## config.mk

```make
export PLATFORM = asap7
export DESIGN_NAME = pc_unit_flat
export DESIGN_NICKNAME = d
export VERILOG_FILES = /design/src/rtl/pc_unit_pkg.sv /design/src/rtl/pc_unit_if.sv /design/src/rtl/pc_unit_return_stack.sv /design/src/rtl/pc_unit.sv /design/src/flat_wrapper.sv
export SDC_FILE = /design/constraint.sdc
export NUM_CORES = 1
export LEC_CHECK = 0
export ABC_AREA = 0
export ABC_CLOCK_PERIOD_IN_PS = 530
export BUFFER_PORTS_ARGS = -buffer_cell BUFx2_ASAP7_75t_R
export CORE_MARGIN = 0.5
export CORE_UTILIZATION = 35
export CORNER = WC
export CTS_BUF_LIST = BUFx8_ASAP7_75t_R
export DETAILED_ROUTE_END_ITERATION = 7
export PLACE_DENSITY = 0.54
export SYNTH_ARGS = -nofsm -noshare
export SYNTH_HDL_FRONTEND = slang
export SYNTH_SLANG_ARGS = --single-unit
```

## constraint.sdc

```tcl
# times in ps, capacitances in fF
create_clock -name clk_i -period 530 [get_ports clk_i]
set_input_delay 26.5 -clock clk_i [delete_from_list [all_inputs] [get_ports clk_i]]
set_output_delay 26.5 -clock clk_i [all_outputs]
set_load 5 [all_outputs]
```

## src/rtl/pc_unit_pkg.sv

```systemverilog
// pc_unit_pkg: shared opcode constants and PC width for the fetch-side next-PC stage.
package pc_unit_pkg;
   localparam int PC_WIDTH = 16;
   typedef enum logic [3:0] {
      ADD  = 4'h0,
      SUB  = 4'h1,
      BEQ  = 4'h8,
      BNE  = 4'h9,
      JMP  = 4'hA,
      CALL = 4'hB,
      RET  = 4'hC,
      FOR  = 4'hD
   } opcode_e;
   function automatic logic is_ctrl(input logic [3:0] op);
      return op inside {BEQ, BNE, JMP, CALL, RET, FOR};
   endfunction
endpackage

```

## src/rtl/pc_unit_if.sv

```systemverilog
// pc_unit_if: decode-resolver to fetch-PC bundle; master drives the redirect, slave is pc_unit.
interface pc_unit_if
   import pc_unit_pkg::*;
#(parameter int RAS_DEPTH = 8);
   logic                      stall;
   logic                      kill;
   logic [3:0]                op;
   logic [PC_WIDTH-1:0]       id_pc_plus1;
   logic [PC_WIDTH-1:0]       branch_target;
   logic [PC_WIDTH-1:0]       jump_target;
   logic [PC_WIDTH-1:0]       pc;
   logic [PC_WIDTH-1:0]       pc_plus1;
   logic                      flush;
   logic [$clog2(RAS_DEPTH):0] ras_count;
   logic                      ras_overflow;
   logic                      ras_underflow;
   logic                      bad_redirect;
   modport master (output stall, kill, op, id_pc_plus1, branch_target, jump_target,
                   input pc, pc_plus1, flush, ras_count, ras_overflow, ras_underflow, bad_redirect);
   modport slave  (input stall, kill, op, id_pc_plus1, branch_target, jump_target,
                   output pc, pc_plus1, flush, ras_count, ras_overflow, ras_underflow, bad_redirect);
endinterface

```

## src/rtl/pc_unit_return_stack.sv

```systemverilog
// return_stack: circular return-address stack; a push when full overwrites the oldest entry.
module return_stack #(
   parameter int DEPTH = 8,
   parameter int WIDTH = 16
) (
   input  logic                     clk_i,
   input  logic                     rst_i,
   input  logic                     push_i,
   input  logic                     pop_i,
   input  logic [WIDTH-1:0]         push_data_i,
   output logic [WIDTH-1:0]         top_o,
   output logic [$clog2(DEPTH):0]   count_o,
   output logic                     overflow_evt_o,
   output logic                     underflow_evt_o
);
   localparam int AW = $clog2(DEPTH);
   logic [WIDTH-1:0] mem_q [DEPTH];
   logic [AW-1:0]    sp_q, sp_d;
   logic [AW:0]      cnt_q, cnt_d;
   logic             full, empty, do_pop;
   assign full            = cnt_q == (AW+1)'(DEPTH);
   assign empty           = cnt_q == '0;
   assign do_pop          = pop_i & ~empty;
   assign top_o           = mem_q[sp_q - AW'(1)];
   assign count_o         = cnt_q;
   assign overflow_evt_o  = push_i & full;
   assign underflow_evt_o = pop_i & empty;
   always_comb begin
      sp_d  = push_i ? sp_q + AW'(1) : do_pop ? sp_q - AW'(1) : sp_q;
      cnt_d = (push_i & ~full) ? cnt_q + (AW+1)'(1) : do_pop ? cnt_q - (AW+1)'(1) : cnt_q;
   end
   always_ff @(posedge clk_i) begin
      if (rst_i) begin
         sp_q  <= '0;
         cnt_q <= '0;
      end else begin
         sp_q  <= sp_d;
         cnt_q <= cnt_d;
      end
   end
   always_ff @(posedge clk_i)
      if (push_i & ~rst_i) mem_q[sp_q] <= push_data_i;
endmodule

```

## src/rtl/pc_unit.sv

```systemverilog
// pc_unit: fetch PC register, next-PC select, IF/ID flush and sticky RAS/redirect error flags.
module pc_unit
   import pc_unit_pkg::*;
#(
   parameter logic [PC_WIDTH-1:0] RESET_PC  = 16'h0000,
   parameter int                  PC_INC    = 1,
   parameter int                  RAS_DEPTH = 8
) (
   input logic       clk_i,
   input logic       rst_i,
   pc_unit_if.slave  bus
);
   logic [PC_WIDTH-1:0]        pc_q, pc_d, pc_plus1, ras_top;
   logic [$clog2(RAS_DEPTH):0] ras_cnt;
   logic                       redirect, ctrl, flush, push, pop, ovf_evt, unf_evt, is_br, is_jmp;
   logic                       ovf_q, unf_q, bad_q;
   assign pc_plus1 = pc_q + PC_WIDTH'(PC_INC);
   assign redirect = bus.kill & ~bus.stall;
   assign ctrl     = is_ctrl(bus.op);
   assign flush    = redirect & ctrl;
   assign push     = flush & (bus.op == CALL);
   assign pop      = flush & (bus.op == RET);
   assign is_br    = bus.op inside {BEQ, BNE, FOR};
   assign is_jmp   = bus.op inside {JMP, CALL};
   return_stack #(.DEPTH(RAS_DEPTH), .WIDTH(PC_WIDTH)) u_ras (
      .clk_i          (clk_i),
      .rst_i          (rst_i),
      .push_i         (push),
      .pop_i          (pop),
      .push_data_i    (bus.id_pc_plus1),
      .top_o          (ras_top),
      .count_o        (ras_cnt),
      .overflow_evt_o (ovf_evt),
      .underflow_evt_o(unf_evt)
   );
   // an empty-stack RET falls back to the reset vector
   always_comb
      pc_d = bus.stall ? pc_q
           : !flush    ? pc_plus1
           : is_br     ? bus.branch_target
           : is_jmp    ? bus.jump_target
           : unf_evt   ? RESET_PC
           : ras_top;
   always_ff @(posedge clk_i) begin
      if (rst_i) begin
         pc_q  <= RESET_PC;
         ovf_q <= 1'b0;
         unf_q <= 1'b0;
         bad_q <= 1'b0;
      end else begin
         pc_q  <= pc_d;
         ovf_q <= ovf_q | ovf_evt;
         unf_q <= unf_q | unf_evt;
         bad_q <= bad_q | (redirect & ~ctrl);
      end
   end
   assign bus.pc            = pc_q;
   assign bus.pc_plus1      = pc_plus1;
   assign bus.flush         = flush;
   assign bus.ras_count     = ras_cnt;
   assign bus.ras_overflow  = ovf_q;
   assign bus.ras_underflow = unf_q;
   assign bus.bad_redirect  = bad_q;
endmodule

```

## src/flat_wrapper.sv

```systemverilog
// flat-port wrapper written by rule: the top's interface ports become plain ports
module pc_unit_flat import pc_unit_pkg::*;
#(
   parameter logic [PC_WIDTH-1:0] RESET_PC  = 16'h0000,
   parameter int                  PC_INC    = 1,
   parameter int                  RAS_DEPTH = 8
)
  (clk_i, rst_i, bus_stall, bus_kill, bus_op, bus_id_pc_plus1, bus_branch_target, bus_jump_target, bus_pc, bus_pc_plus1, bus_flush, bus_ras_count, bus_ras_overflow, bus_ras_underflow, bus_bad_redirect);
  pc_unit_if #(.RAS_DEPTH(RAS_DEPTH)) bus_i ();
  input logic clk_i;
  input logic rst_i;
  input wire logic [$bits(bus_i.stall)-1:0] bus_stall;
  input wire logic [$bits(bus_i.kill)-1:0] bus_kill;
  input wire logic [$bits(bus_i.op)-1:0] bus_op;
  input wire logic [$bits(bus_i.id_pc_plus1)-1:0] bus_id_pc_plus1;
  input wire logic [$bits(bus_i.branch_target)-1:0] bus_branch_target;
  input wire logic [$bits(bus_i.jump_target)-1:0] bus_jump_target;
  output wire logic [$bits(bus_i.pc)-1:0] bus_pc;
  output wire logic [$bits(bus_i.pc_plus1)-1:0] bus_pc_plus1;
  output wire logic [$bits(bus_i.flush)-1:0] bus_flush;
  output wire logic [$bits(bus_i.ras_count)-1:0] bus_ras_count;
  output wire logic [$bits(bus_i.ras_overflow)-1:0] bus_ras_overflow;
  output wire logic [$bits(bus_i.ras_underflow)-1:0] bus_ras_underflow;
  output wire logic [$bits(bus_i.bad_redirect)-1:0] bus_bad_redirect;
  assign bus_i.stall = bus_stall;
  assign bus_i.kill = bus_kill;
  assign bus_i.op = bus_op;
  assign bus_i.id_pc_plus1 = bus_id_pc_plus1;
  assign bus_i.branch_target = bus_branch_target;
  assign bus_i.jump_target = bus_jump_target;
  assign bus_pc = bus_i.pc;
  assign bus_pc_plus1 = bus_i.pc_plus1;
  assign bus_flush = bus_i.flush;
  assign bus_ras_count = bus_i.ras_count;
  assign bus_ras_overflow = bus_i.ras_overflow;
  assign bus_ras_underflow = bus_i.ras_underflow;
  assign bus_bad_redirect = bus_i.bad_redirect;
  pc_unit #(.RESET_PC(RESET_PC), .PC_INC(PC_INC), .RAS_DEPTH(RAS_DEPTH)) u_core (.clk_i(clk_i), .rst_i(rst_i), .bus(bus_i));
endmodule
```

Word-level counts from Yosys, hierarchy flattened
Memory sizes are Yosys's and may differ from the RTL's. Cells that the tools add are included. Widths: inputs -> output; s select.

Register bits after elaboration: 26. RAM bits: 128. Input bits: 56. Output and inout port bits: 40. Word-level logic and storage cells: 53. Memories: 1.

Memory list: u_core.u_ras.mem_q (words 8, bits a word 16, read ports 1, clocked after Yosys merged registers in 0, write ports 1, line pc_unit_return_stack.sv:17) `logic [WIDTH-1:0] mem_q [DEPTH];`.

Add/subtract/negate cells: 5. Equal/unequal tests: 7. Multiplexer cells: 10. Bitwise operators: 18. Reductions and logical operators: 6.

Operators with widths (count): $mux 16 (4); $eq 4x4->1 const B (7); $add 16x1->16 const B (1); $and 1x1->1 (10); $mux 4 (2); $mux 3 (2); $reduce_bool 2->1 (3); $reduce_bool 6->1 (1); $not 1->1 (5); $add 4x1->4 const B (1); $logic_not 4->1 (1); $sub 4x1->4 const B (1); $add 3x1->3 const B (1); $or 1x1->1 (3); $reduce_bool 3->1 (1); $sub 3x1->3 const B (1); $mux 1 (2).

Depth between registers and ports, before layout
Gate-level depths: netlist (run 1).

Word-level depth: 9. Depth in mapped cells: 10. Mapped depth without buffers: 8.

Modules after synthesis
A second synthesis (run 1) with hierarchy kept.

Cell total of the unflattened synthesis: 942. Area total of the unflattened synthesis: 122.312 sq um.

By module, submodules not included: return_stack (times used 1, cells an instance 702, area an instance 95.761 sq um, sequential area each 39.366 sq um); pc_unit (times used 1, cells an instance 240, area an instance 26.550 sq um, sequential area each 5.540 sq um).

Worst setup path before layout (run 1)
Ideal clock, no wire load.

Path kind: reg2reg. Start point: reg u_core.pc_q[0] (netlist: u_core.bus.pc[0]). End point: reg u_core.pc_q[14] (netlist: u_core.bus.pc[14]). Library setup time: 8.5 ps. Data arrival time: 569.7 ps. Required time: 521.5 ps. Setup slack: -48.2 ps. Cell stages (with the launch flop): 8. Buffers on the path: 1. Period minus slack after synthesis: 578.2 ps. Cells stage by stage: DFFHQNx1 -> OR5x1 -> OR5x1 -> OR3x1 -> XNOR2x1 -> OA21x2 -> OA211x2 -> BUFx2.

Cells in the longest elaborated chain, start to end: 2.

RTL lines: start: declaration (line pc_unit.sv:13) `logic [PC_WIDTH-1:0] pc_q, pc_d, pc_plus1, ras_top;`; start signal: assignment (line pc_unit.sv:51) `pc_q <= pc_d;`; $add 16x1->16 (line pc_unit.sv:17) `assign pc_plus1 = pc_q + PC_WIDTH'(PC_INC);`; named net bus_pc_plus1[14] (line flat_wrapper.sv:19) `output wire logic [$bits(bus_i.pc_plus1)-1:0] bus_pc_plus1;`; $mux 16 (line pc_unit.sv:39) `: !flush ? pc_plus1`.

The timed path passes the listed nets, and every way through them passes these cells. A chain may end at the register's enable or synchronous reset.

Worst setup path after layout (run 1)
Start point: reg u_core.pc_q[4] (netlist: u_core.bus.pc[4]). End point: out bus_pc_plus1[14].

Cells in the longest elaborated chain, start to end: 1.

RTL lines (line): $add 16x1->16 (pc_unit.sv:17); end: declaration (flat_wrapper.sv:19).

Every way passes these cells.

==> flow_metrics.env, run 1 <==
export IMPL_numCtsBuffers=17
export IMPL_crit_slowest_cell="OR5x1"
export IMPL_cts_max_level=4
export IMPL_end_kind="output port"
export IMPL_drtIter0Drc=203
export IMPL_grt_pass1_vias=7533
export IMPL_cp_required_ps=503
export IMPL_firstDrtPassIters=4
export IMPL_drc=0
export IMPL_synth_seq_cells=154
export IMPL_dp_cells=1117
export IMPL_wl_um=2583
export IMPL_fin_ws_ps=-9.526
export IMPL_p_per_area_nw_per_um2=4216
export IMPL_hold_path_end="u_core.bus.pc[9]"
export IMPL_start_util=0.3566
export IMPL_drive_gt1_frac=0.4527
export IMPL_tightest_slew_ps=202.5
export IMPL_cp_data_arrival_time_ps=513
export IMPL_grt_pass1_wl_um=4005
export IMPL_cts_sinks=154
export IMPL_start_kind="flip-flop"
export IMPL_clk_latency_ps=91
export IMPL_nNetsFinal=1099
export IMPL_final_common_cell="NAND2x1"
export IMPL_hold_start="bus_jump_target[9]"
export IMPL_fin_crit_ps=539.5
export IMPL_r2r_setup_slack_ps=30
export IMPL_dieWidth_um=19.09
export IMPL_hold_viol_final=0
export IMPL_via_count=8382
export IMPL_peakVddDrop_mv=1.341
export IMPL_wl_per_cell_um=2.174
export IMPL_failed_checks="negative setup slack"
export IMPL_min_path_type="in2reg"
export IMPL_final_antenna_net_count=0
export IMPL_slew_headroom=0.3672
export IMPL_seq_area_frac_synth=0.3919
export IMPL_cpLargestDelayFamily="simple AND/OR/NAND/NOR gates"
export IMPL_whs_path_depth=3
export IMPL_die_area_um2=364.6
export IMPL_max_freq_ghz=1.853
export IMPL_grt_start_max_net_pins=37
export IMPL_critPathKind="reg2out"
export IMPL_detail_route_vias_per_cell=7.056
export IMPL_path_clk_slew_ps=27
export IMPL_layout_cells_most_common_list="NAND2x1 (183), OA21x2 (160), BUFx2 (152), DFFHQNx1 (152), INVx1 (97)"
export IMPL_gp_congestion=0.5521
export IMPL_grt_overflow_total=0
export IMPL_critPathBufInv=2
export IMPL_setup_viol_count_final=1
export IMPL_globalRouteTotalUtil=0.08760
export IMPL_cp_max_fo=3
export IMPL_p_leak_nw=1862
export IMPL_cap_violations=0
export IMPL_fin_crit_sh=1.018
export IMPL_r2r_start="u_core.u_ras.sp_q[1]"
export IMPL_skew_ps=5.507
export IMPL_avgSynthCellArea_um2=0.1254
export IMPL_clock_path_buffers=2
export IMPL_reg2reg_to="u_core.u_ras.mem_q[1][3]"
export IMPL_finalMaxSlewViolations=0
export IMPL_max_stage_delay_ps=85
export IMPL_mappedNetlistArea_um2=114.6
export IMPL_fin_hold_ws_ps=7.163
export IMPL_synthDistinctLibCells=31
export IMPL_syn_to_final_growth_pct=15.08
export IMPL_fill_cells=1646
export IMPL_syn_inst=914
export IMPL_die_h_um=19.09
export IMPL_rows=66
export IMPL_crit_chain="OR5x1, OR5x1, BUFx3, OR3x1, XNOR2x1, BUFx3"
export IMPL_yosysWarningCount=1
export IMPL_diodes=0
export IMPL_r2r_cells=6
export IMPL_hpwlAfterDp_um=1817
export IMPL_rsz0062_at_grt="yes"
export IMPL_port_buffers=95
export IMPL_layout_cells_non_filler=1188
export IMPL_pin_count=96
export IMPL_cts_root_buf="BUFx8"
export IMPL_core_area_um2=321.4
export IMPL_syn_nets=970
export IMPL_tritoncts="built"
export IMPL_outcome="finished with violations"
## layer usage
metal,up-vias,GRT usage,wire [um]
M1,3356,-,-
M2,4593,0.2288,1208
M3,390,0.1618,1150
M4,43,0.02173,190
M5,0,0.01612,33
M6,0,0,0
M7,-,0,0
## Yosys cell counts
library cell  instances  share of area
AND2x2               21          0.016
AND3x1                8         0.0061
AND4x1                6         0.0053
AO21x1               19          0.015
AO221x1              10          0.013
AO22x1                1         0.0011
AO32x1                9         0.0092
AOI211x1              1         0.0015
AOI21x1               5         0.0051
BUFx2                60          0.038
BUFx3                 4         0.0031
DFFHQNx1            154           0.39
INVx1                96          0.037
NAND2x1             183           0.14
NAND3x1               1         0.0014
NOR2x1                5         0.0038
OA211x2              57          0.058
OA21x2              160           0.14
OA222x2               2         0.0031
OA22x2                1         0.0013
OA31x2                1         0.0019
OA33x2                2         0.0025
OAI21x1               8         0.0081
OAI22x1              10          0.013
OR2x2                 8         0.0061
OR3x1                48          0.037
OR4x1                12          0.011
OR5x1                 2         0.0020
XNOR2x1               1         0.0015
XNOR2x2              18          0.025
XOR2x2                1         0.0014
## power breakdown
part / switching [mW] / total [mW] / internal, mW / leakage (nW)
Combinational: 0.0317 / 0.0628 / 0.0298 / 1290
Clock: 0.107 / 0.208 / 0.100 / 78.3
Sequential: 0.00450 / 0.286 / 0.281 / 498
Total: 0.144 / 0.556 / 0.410 / 1860
## worst register-to-register path, stage by stage, from the launching register on
cell      delay, ps
DFFHQNx1         94
BUFx2            94
NAND2x1          67
OR4x1            68
BUFx3            74
NAND2x1          47
OA21x2           37
## through the flow
step	total power, mW	utilization	setup slack [ps]	cell area (um2)	setup TNS, ps
finish	0.5560	0.4103	-9.526	131.9	-9.526
global route	0.5705	0.4103	-27.46	131.9	-59.68
CTS	0.5593	0.4099	-14.74	131.7	-22.25
detailed placement	0.3535	0.3865	28.74	124.2	0
global placement	0.3538	0.3865	35.98	124.2	0
floorplan	0.3355	-	-39.40	114.6	-53.82
## repair_timing
action	in CTS	in global routing
pin swaps	2	3
hold endpoints to repair	139	0
endpoints found under the setup margin	6	8
hold buffers	32	0
gates resized for setup	7	7
setup buffers	7	0
## kinds of logic (layout without fill, tap and decap cells)
kind of cell / Yosys count / count (layout) / synth area share
AO/OA/AOI/OAI: 286 / 286 / 0.2743
XOR/XNOR: 20 / 20 / 0.02812
buffers and inverters: 160 / 302 / 0.07786
flip-flops: 154 / 154 / 0.3919
AND/OR/NAND/NOR: 294 / 294 / 0.2279
## worst max-delay path by stage
| stage | startpoint | end | slack, ps | depth (start not counted) |
|---|---|---|---|---|
| after global routing | u_core.bus.pc[4] | bus_pc_plus1[14] | -27 | 6 |
| after detailed placement | u_core.u_ras.sp_q[1] | u_core.u_ras.mem_q[1][8] | 29 | 6 |
| after floorplan | u_core.bus.pc[0] | u_core.bus.pc[14] | -39 | 7 |
| final | u_core.bus.pc[4] | bus_pc_plus1[14] | -10 | 6 |
| after CTS | u_core.bus.pc[4] | bus_pc_plus1[14] | -15 | 6 |
| after global placement | u_core.u_ras.sp_q[1] | u_core.u_ras.mem_q[1][14] | 36 | 6 |
## state kept, by name, indices dropped and copies added (netlist names)
signal,cells
u_core.bus.bad_redirect,1
u_core.bus.pc,16
u_core.bus.ras_overflow,1
u_core.bus.ras_underflow,1
u_core.u_ras.count_o,4
u_core.u_ras.mem_q,128
u_core.u_ras.sp_q,3
## layout make-up
| type | count | area [um2] | share of cell area |
|---|---|---|---|
| Tap cell | 132 | 3.849 | 0.02919 |
| Multi-Input combinational cell | 600 | 60.77 | 0.4608 |
| Clock buffer | 18 | 3.149 | 0.02388 |
| Sequential cell | 154 | 44.95 | 0.3409 |
| Clock inverter | 14 | 1.400 | 0.01061 |
| Timing Repair Buffer | 174 | 13.56 | 0.1028 |
| Inverter | 96 | 4.199 | 0.03184 |
No activity file was read; power rests on OpenSTA's default activity.
==> run 2, diff against run 1 <==
ABC_AREA = 1   (was 0)
BUFFER_PORTS_ARGS = -buffer_cell BUFx4_ASAP7_75t_R   (was -buffer_cell BUFx2_ASAP7_75t_R)
==> flow_metrics.env, run 2 <==
export IMPL_firstDrtPassIters=4
export IMPL_drc=0
export IMPL_max_freq_ghz=1.951
export IMPL_synth_seq_cells=154
export IMPL_peakVddDrop_mv=1.685
export IMPL_synth_commonest_cells="INVx1 (169), DFFHQNx1 (154), NOR2x1 (144)"
export IMPL_hpwlAfterDp_um=1921
export IMPL_fin_crit_ps=512.4
export IMPL_wl_um=2658
export IMPL_largest_reg_flops=128
export IMPL_p_per_area_nw_per_um2=4030
export IMPL_critPathKind="reg2out"
export IMPL_max_stage_delay_ps=86
export IMPL_cts_sinks=154
export IMPL_synth_top_area_share=0.3776
export IMPL_clock_path_buffers=2
export IMPL_finalMaxSlewViolations=0
export IMPL_place_area_um2=131.8
export IMPL_grt_overflow_total=0
export IMPL_detail_route_vias_per_cell=6.659
export IMPL_path_clk_slew_ps=25
export IMPL_cts_root_buf="BUFx8"
export IMPL_grt_pass1_vias=7463
export IMPL_skew_ps=6.855
export IMPL_final_antenna_net_count=0
export IMPL_syn_inst=985
export IMPL_crit_slowest_cell="DFFHQNx1"
export IMPL_diodes=0
export IMPL_via_count=8410
export IMPL_fin_ws_ps=17.56
export IMPL_yosysWarningCount=1
export IMPL_tritoncts="built"
export IMPL_core_area_um2=337.1
export IMPL_nNetsFinal=1172
export IMPL_async_reset_ff_frac=0
export IMPL_p_leak_nw=1928
export IMPL_seqPwrFrac=0.510
export IMPL_fin_crit_sh=0.9669
export IMPL_switching_share=0.2608
export IMPL_cp_common_cell="AND3x4"
export IMPL_die_area_um2=377.6
export IMPL_yosysTopAreaCell="DFFHQNx1"
export IMPL_setup_viol_count_final=0
export IMPL_clkPwrFrac=0.359
export IMPL_drtIter0Drc=135
export IMPL_gp_congestion=0.5619
export IMPL_clk_latency_ps=92
export IMPL_hold_viol_final=0
export IMPL_end_kind="output port"
export IMPL_outcome="finished clean"
export IMPL_die_h_um=19.43
export IMPL_globalRouteTotalUtil=0.08640
export IMPL_ys_flop_type="DFFHQNx1"
export IMPL_avgSynthCellArea_um2=0.1207
export IMPL_switching_power_uw=145.7
export IMPL_yosysMostFrequentCell="INVx1"
export IMPL_cp_data_arrival_time_ps=486
export IMPL_postLayoutCellArea_um2=138.6
export IMPL_syn_to_final_growth_pct=16.56
export IMPL_grt_pass1_wl_um=4095
export IMPL_pin_count=96
export IMPL_layout_cells_most_common_list="INVx1 (171), DFFHQNx1 (154), NOR2x1 (143)"
export IMPL_p_comb_frac=0.130
export IMPL_syn_nets=1041
export IMPL_top_register="u_core.u_ras.mem_q"
export IMPL_slew_headroom=0.2760
export IMPL_dp_worst_setup_slack_ps=23.65
export IMPL_dieWidth_um=19.43
export IMPL_port_buffers=95
export IMPL_cts_max_level=4
export IMPL_rows=68
export IMPL_crit_chain="NOR2x1, AND3x4, AND3x4, NAND2x2, NOR2x2, BUFx3, XOR2x2, BUFx4"
export IMPL_internal_power_uw=411.0
export IMPL_wl_per_cell_um=2.105
export IMPL_start_kind="flip-flop"
export IMPL_drive_gt1_frac=0.2839
export IMPL_cp_max_fo=4
export IMPL_cap_violations=0
export IMPL_grt_start_max_net_pins=33
export IMPL_synthDistinctLibCells=36
export IMPL_mappedNetlistArea_um2=118.9
export IMPL_min_path_type="in2reg"
export IMPL_seq_area_frac_synth=0.3776
export IMPL_final_common_cell="INVx1"
export IMPL_synthTopCellsByArea="DFFHQNx1 (38%), NOR2x1 (11%), AO21x1 (7.4%)"
export IMPL_tightest_slew_ps=231.7
export IMPL_numCtsBuffers=17
export IMPL_start_util=0.3528
export IMPL_cp_required_ps=503
run 2: cell count changes in the layout (fill, tap and decap cells not counted), moves of 23 or more:
cell / before / now
OA21x2: 160 / 46
BUFx4: 0 / 94
AOI22x1: 0 / 38
NAND2x1: 183 / 49
NOR2x1: 5 / 143
OR3x1: 48 / 25
BUFx2: 152 / 50
AO21x2: 0 / 33
OA211x2: 57 / 1
INVx1: 97 / 171
AOI21x1: 5 / 37
AO21x1: 19 / 100
run 2: logic make-up (layout without fill, tap and decap cells):
family	after synthesis	in the layout	share of synthesized area
flip-flops	154	154	0.3776
AO/OA/AOI/OAI	304	304	0.2781
AND/OR/NAND/NOR	288	288	0.2277
buffers and inverters	228	370	0.1018
XOR/XNOR	11	11	0.01484
run 2: layer usage:
metal	track usage	routed length (um)
M7	0	0
M6	0	0
M3	0.1551	1153
M5	0.01781	43
M4	0.02091	167
M2	0.2297	1294
run 2: critical path: cells and delay by family (launching register included):
family / cells / cell delay, ps
xor gates and xnor gates: 1 / 54
buffers and inverters: 2 / 83
DFF: 1 / 86
and+or+nand+nor: 5 / 171
run 2: power groups by stage:
| stage | Sequential, mW | Clock, mW | Combinational [mW] |
|---|---|---|---|
| floorplan | 0.295 | 0 | 0.0465 |
| global placement | 0.294 | 0 | 0.0704 |
| finish | 0.285 | 0.201 | 0.0728 |
| CTS | 0.285 | 0.203 | 0.0729 |
| global route | 0.285 | 0.212 | 0.0763 |
| detailed placement | 0.294 | 0 | 0.0702 |
run 2: path summary, 6_finish.rpt:
path / startpoint / endpoint / slack [ps] / depth (start not counted)
min reg2reg: u_core.u_ras.mem_q[3][0] / u_core.u_ras.mem_q[3][0] / 97 / 2
max: u_core.bus.pc[0] / bus_pc_plus1[12] / 18 / 8
max reg2reg: u_core.u_ras.sp_q[1] / u_core.bus.pc[7] / 30 / 9
min: bus_id_pc_plus1[8] / u_core.u_ras.mem_q[0][8] / 7 / 3
run 2: layout make-up:
type | instances | area, um2
well taps | 136 | 3.966
clock buffers | 18 | 3.149
inverters | 175 | 7.742
repair buffers | 165 | 15.69
multi-input cells | 603 | 62.20
clock inverters | 12 | 0.9623
fillers | 1736 | 198.5
flip-flops and latches | 154 | 44.91
run 2: through the flow:
stage	util	hold WS (ps)	power, mW	std cells	TNS (ps)
2_1_floorplan	-	39.22	0.3411	985	0
3_3_place_gp	0.3911	75.63	0.3649	1201	0
3_5_place_dp	0.3911	76.24	0.3646	1201	0
4_1_cts	0.4096	0.2143	0.5614	1256	0
5_1_grt	0.4112	1.253	0.5738	1263	-1.266
6_report	0.4112	7.081	0.5587	1263	0
run 2: repair_timing:
action                                 CTS  global route
setup buffers                            3             6
endpoints found under the hold margin   61             1
hold buffers                            22             1
gates resized for setup                  5             1
setup endpoints to repair                5             5
pin swaps                                2             3
==> run 3, diff against run 2 <==
MAX_ROUTING_LAYER = M5   (was default)
==> flow_metrics.env, run 3 (same netlist as run 2, synthesis figures left out) <==
export IMPL_core_area_um2=337.1
export IMPL_via_count=8262
export IMPL_cap_violations=0
export IMPL_slew_headroom=0.3167
export IMPL_finalMaxSlewViolations=0
export IMPL_internal_power_uw=408.0
export IMPL_skew_ps=6.579
export IMPL_drtIter0Drc=148
export IMPL_grt_pass1_wl_um=4134
export IMPL_rsz0062_at_grt="no"
export IMPL_die_area_um2=377.6
export IMPL_p_leak_nw=1922
export IMPL_fin_crit_sh=0.9667
export IMPL_fin_util=0.4110
export IMPL_gp_congestion=0.5994
export IMPL_layout_cells_most_common_list="INVx1 (169), DFFHQNx1 (154), NOR2x1 (143)"
export IMPL_tightest_slew_ps=218.6
export IMPL_syn_to_final_growth_pct=16.50
export IMPL_cts_max_level=4
export IMPL_final_antenna_net_count=0
export IMPL_hold_viol_final=0
export IMPL_drive_gt1_frac=0.2863
export IMPL_pin_count=96
export IMPL_drc=0
export IMPL_wl_um=2643
export IMPL_start_util=0.3528
export IMPL_peakVddDrop_mv=1.434
export IMPL_setup_viol_count_final=0
export IMPL_tns_ps=0
export IMPL_clkPwrFrac=0.363
export IMPL_dieWidth_um=19.43
export IMPL_cp_max_fo=3
export IMPL_hpwlAfterDp_um=1905
export IMPL_switching_power_uw=151.4
export IMPL_wl_m2_um=1256
export IMPL_layout_cells_non_filler=1264
export IMPL_firstDrtPassIters=4
export IMPL_critPathKind="reg2out"
export IMPL_port_buffers=95
export IMPL_top_register="u_core.u_ras.mem_q"
export IMPL_cts_sinks=154
export IMPL_nNetsFinal=1171
export IMPL_diodes=0
export IMPL_tritoncts="built"
export IMPL_switching_share=0.2698
export IMPL_route_m3_wl_um=1190
export IMPL_fin_crit_ps=512.3
export IMPL_dp_cells=1201
export IMPL_wl_m4_um=168
export IMPL_fin_hold_ws_ps=5.586
export IMPL_die_h_um=19.43
export IMPL_globalRouteTotalUtil=0.1122
export IMPL_clock_path_buffers=2
export IMPL_grt_overflow_total=0
export IMPL_numCtsBuffers=17
export IMPL_max_freq_ghz=1.952
export IMPL_grt_start_max_net_pins=33
export IMPL_p_per_area_nw_per_um2=4052
export IMPL_end_kind="output port"
export IMPL_p_comb_frac=0.129
export IMPL_grt_pass1_vias=7603
export IMPL_clk_latency_ps=93
export IMPL_largest_reg_flops=128
export IMPL_cp_data_arrival_time_ps=486
export IMPL_final_common_cell="INVx1"
export IMPL_seqPwrFrac=0.507
export IMPL_detail_route_vias_per_cell=6.536
export IMPL_power_total_uw=561.4
export IMPL_cts_root_buf="BUFx8"
export IMPL_wl_per_cell_um=2.091
export IMPL_outcome="finished clean"
export IMPL_start_kind="flip-flop"
export IMPL_path_clk_slew_ps=26
export IMPL_rows=68
export IMPL_cp_required_ps=503
export IMPL_min_path_type="in2reg"
## run 3: cell type report
type                            count  area [um2]
Multi-Input combinational cell    603       62.20
Inverter                          175       7.742
Clock buffer                       17       2.974
Tap cell                          136       3.966
Fill cell                        1764       198.6
Timing Repair Buffer              164       15.51
Sequential cell                   154       44.91
Clock inverter                     15       1.239
## run 3: critical path, stage by stage (launching register included)
cell      delay (ps)
DFFHQNx1          85
NOR2x1            33
AND3x4            44
AND3x4            39
NAND2x2           26
NOR2x2            28
BUFx3             37
XOR2x2            54
BUFx4             45
## run 3: stage by stage
step                      worst slack (ps)  cell area [um2]
after floorplan                      31.39            118.9
after global placement               25.39            131.7
after detailed placement             23.93            131.7
after CTS                            1.395            138.2
after global routing                 2.166            138.5
final                                17.65            138.5
## run 3: layer usage
| metal | global-route usage | part of all wire | vias to the layer above |
|---|---|---|---|
| M1 | - | - | 3450 |
| M2 | 0.2237 | 0.48 | 4463 |
| M3 | 0.1621 | 0.45 | 316 |
| M4 | 0.02029 | 0.064 | 33 |
| M5 | 0.01535 | 0.011 | 0 |
| M6 | - | 0 | 0 |
| M7 | - | 0 | - |
## run 3: repair_timing
action | CTS | global route
endpoints found under the setup margin | 5 | 5
hold buffers | 23 | 0
pin swaps | 4 | 5
endpoints found under the hold margin | 61 | 0
setup buffers | 4 | 4
gates resized for setup | 5 | 1
## run 3: power by group through the flow
stage | sequential, mW | combinational (mW) | clock (mW)
detailed placement | 0.294 | 0.0701 | 0
global placement | 0.295 | 0.0702 | 0
CTS | 0.285 | 0.0729 | 0.207
global route | 0.285 | 0.0760 | 0.216
floorplan | 0.295 | 0.0465 | 0
finish | 0.285 | 0.0725 | 0.204
## run 3: path summary, 6_finish.rpt
kind	startpoint	cells after the start	end	slack [ps]
max reg2reg	u_core.u_ras.sp_q[0]	9	u_core.bus.pc[7]	31
min	bus_id_pc_plus1[8]	3	u_core.u_ras.mem_q[0][8]	6
min reg2reg	u_core.bus.ras_overflow	2	u_core.bus.ras_overflow	96
max	u_core.bus.pc[0]	8	bus_pc_plus1[12]	18
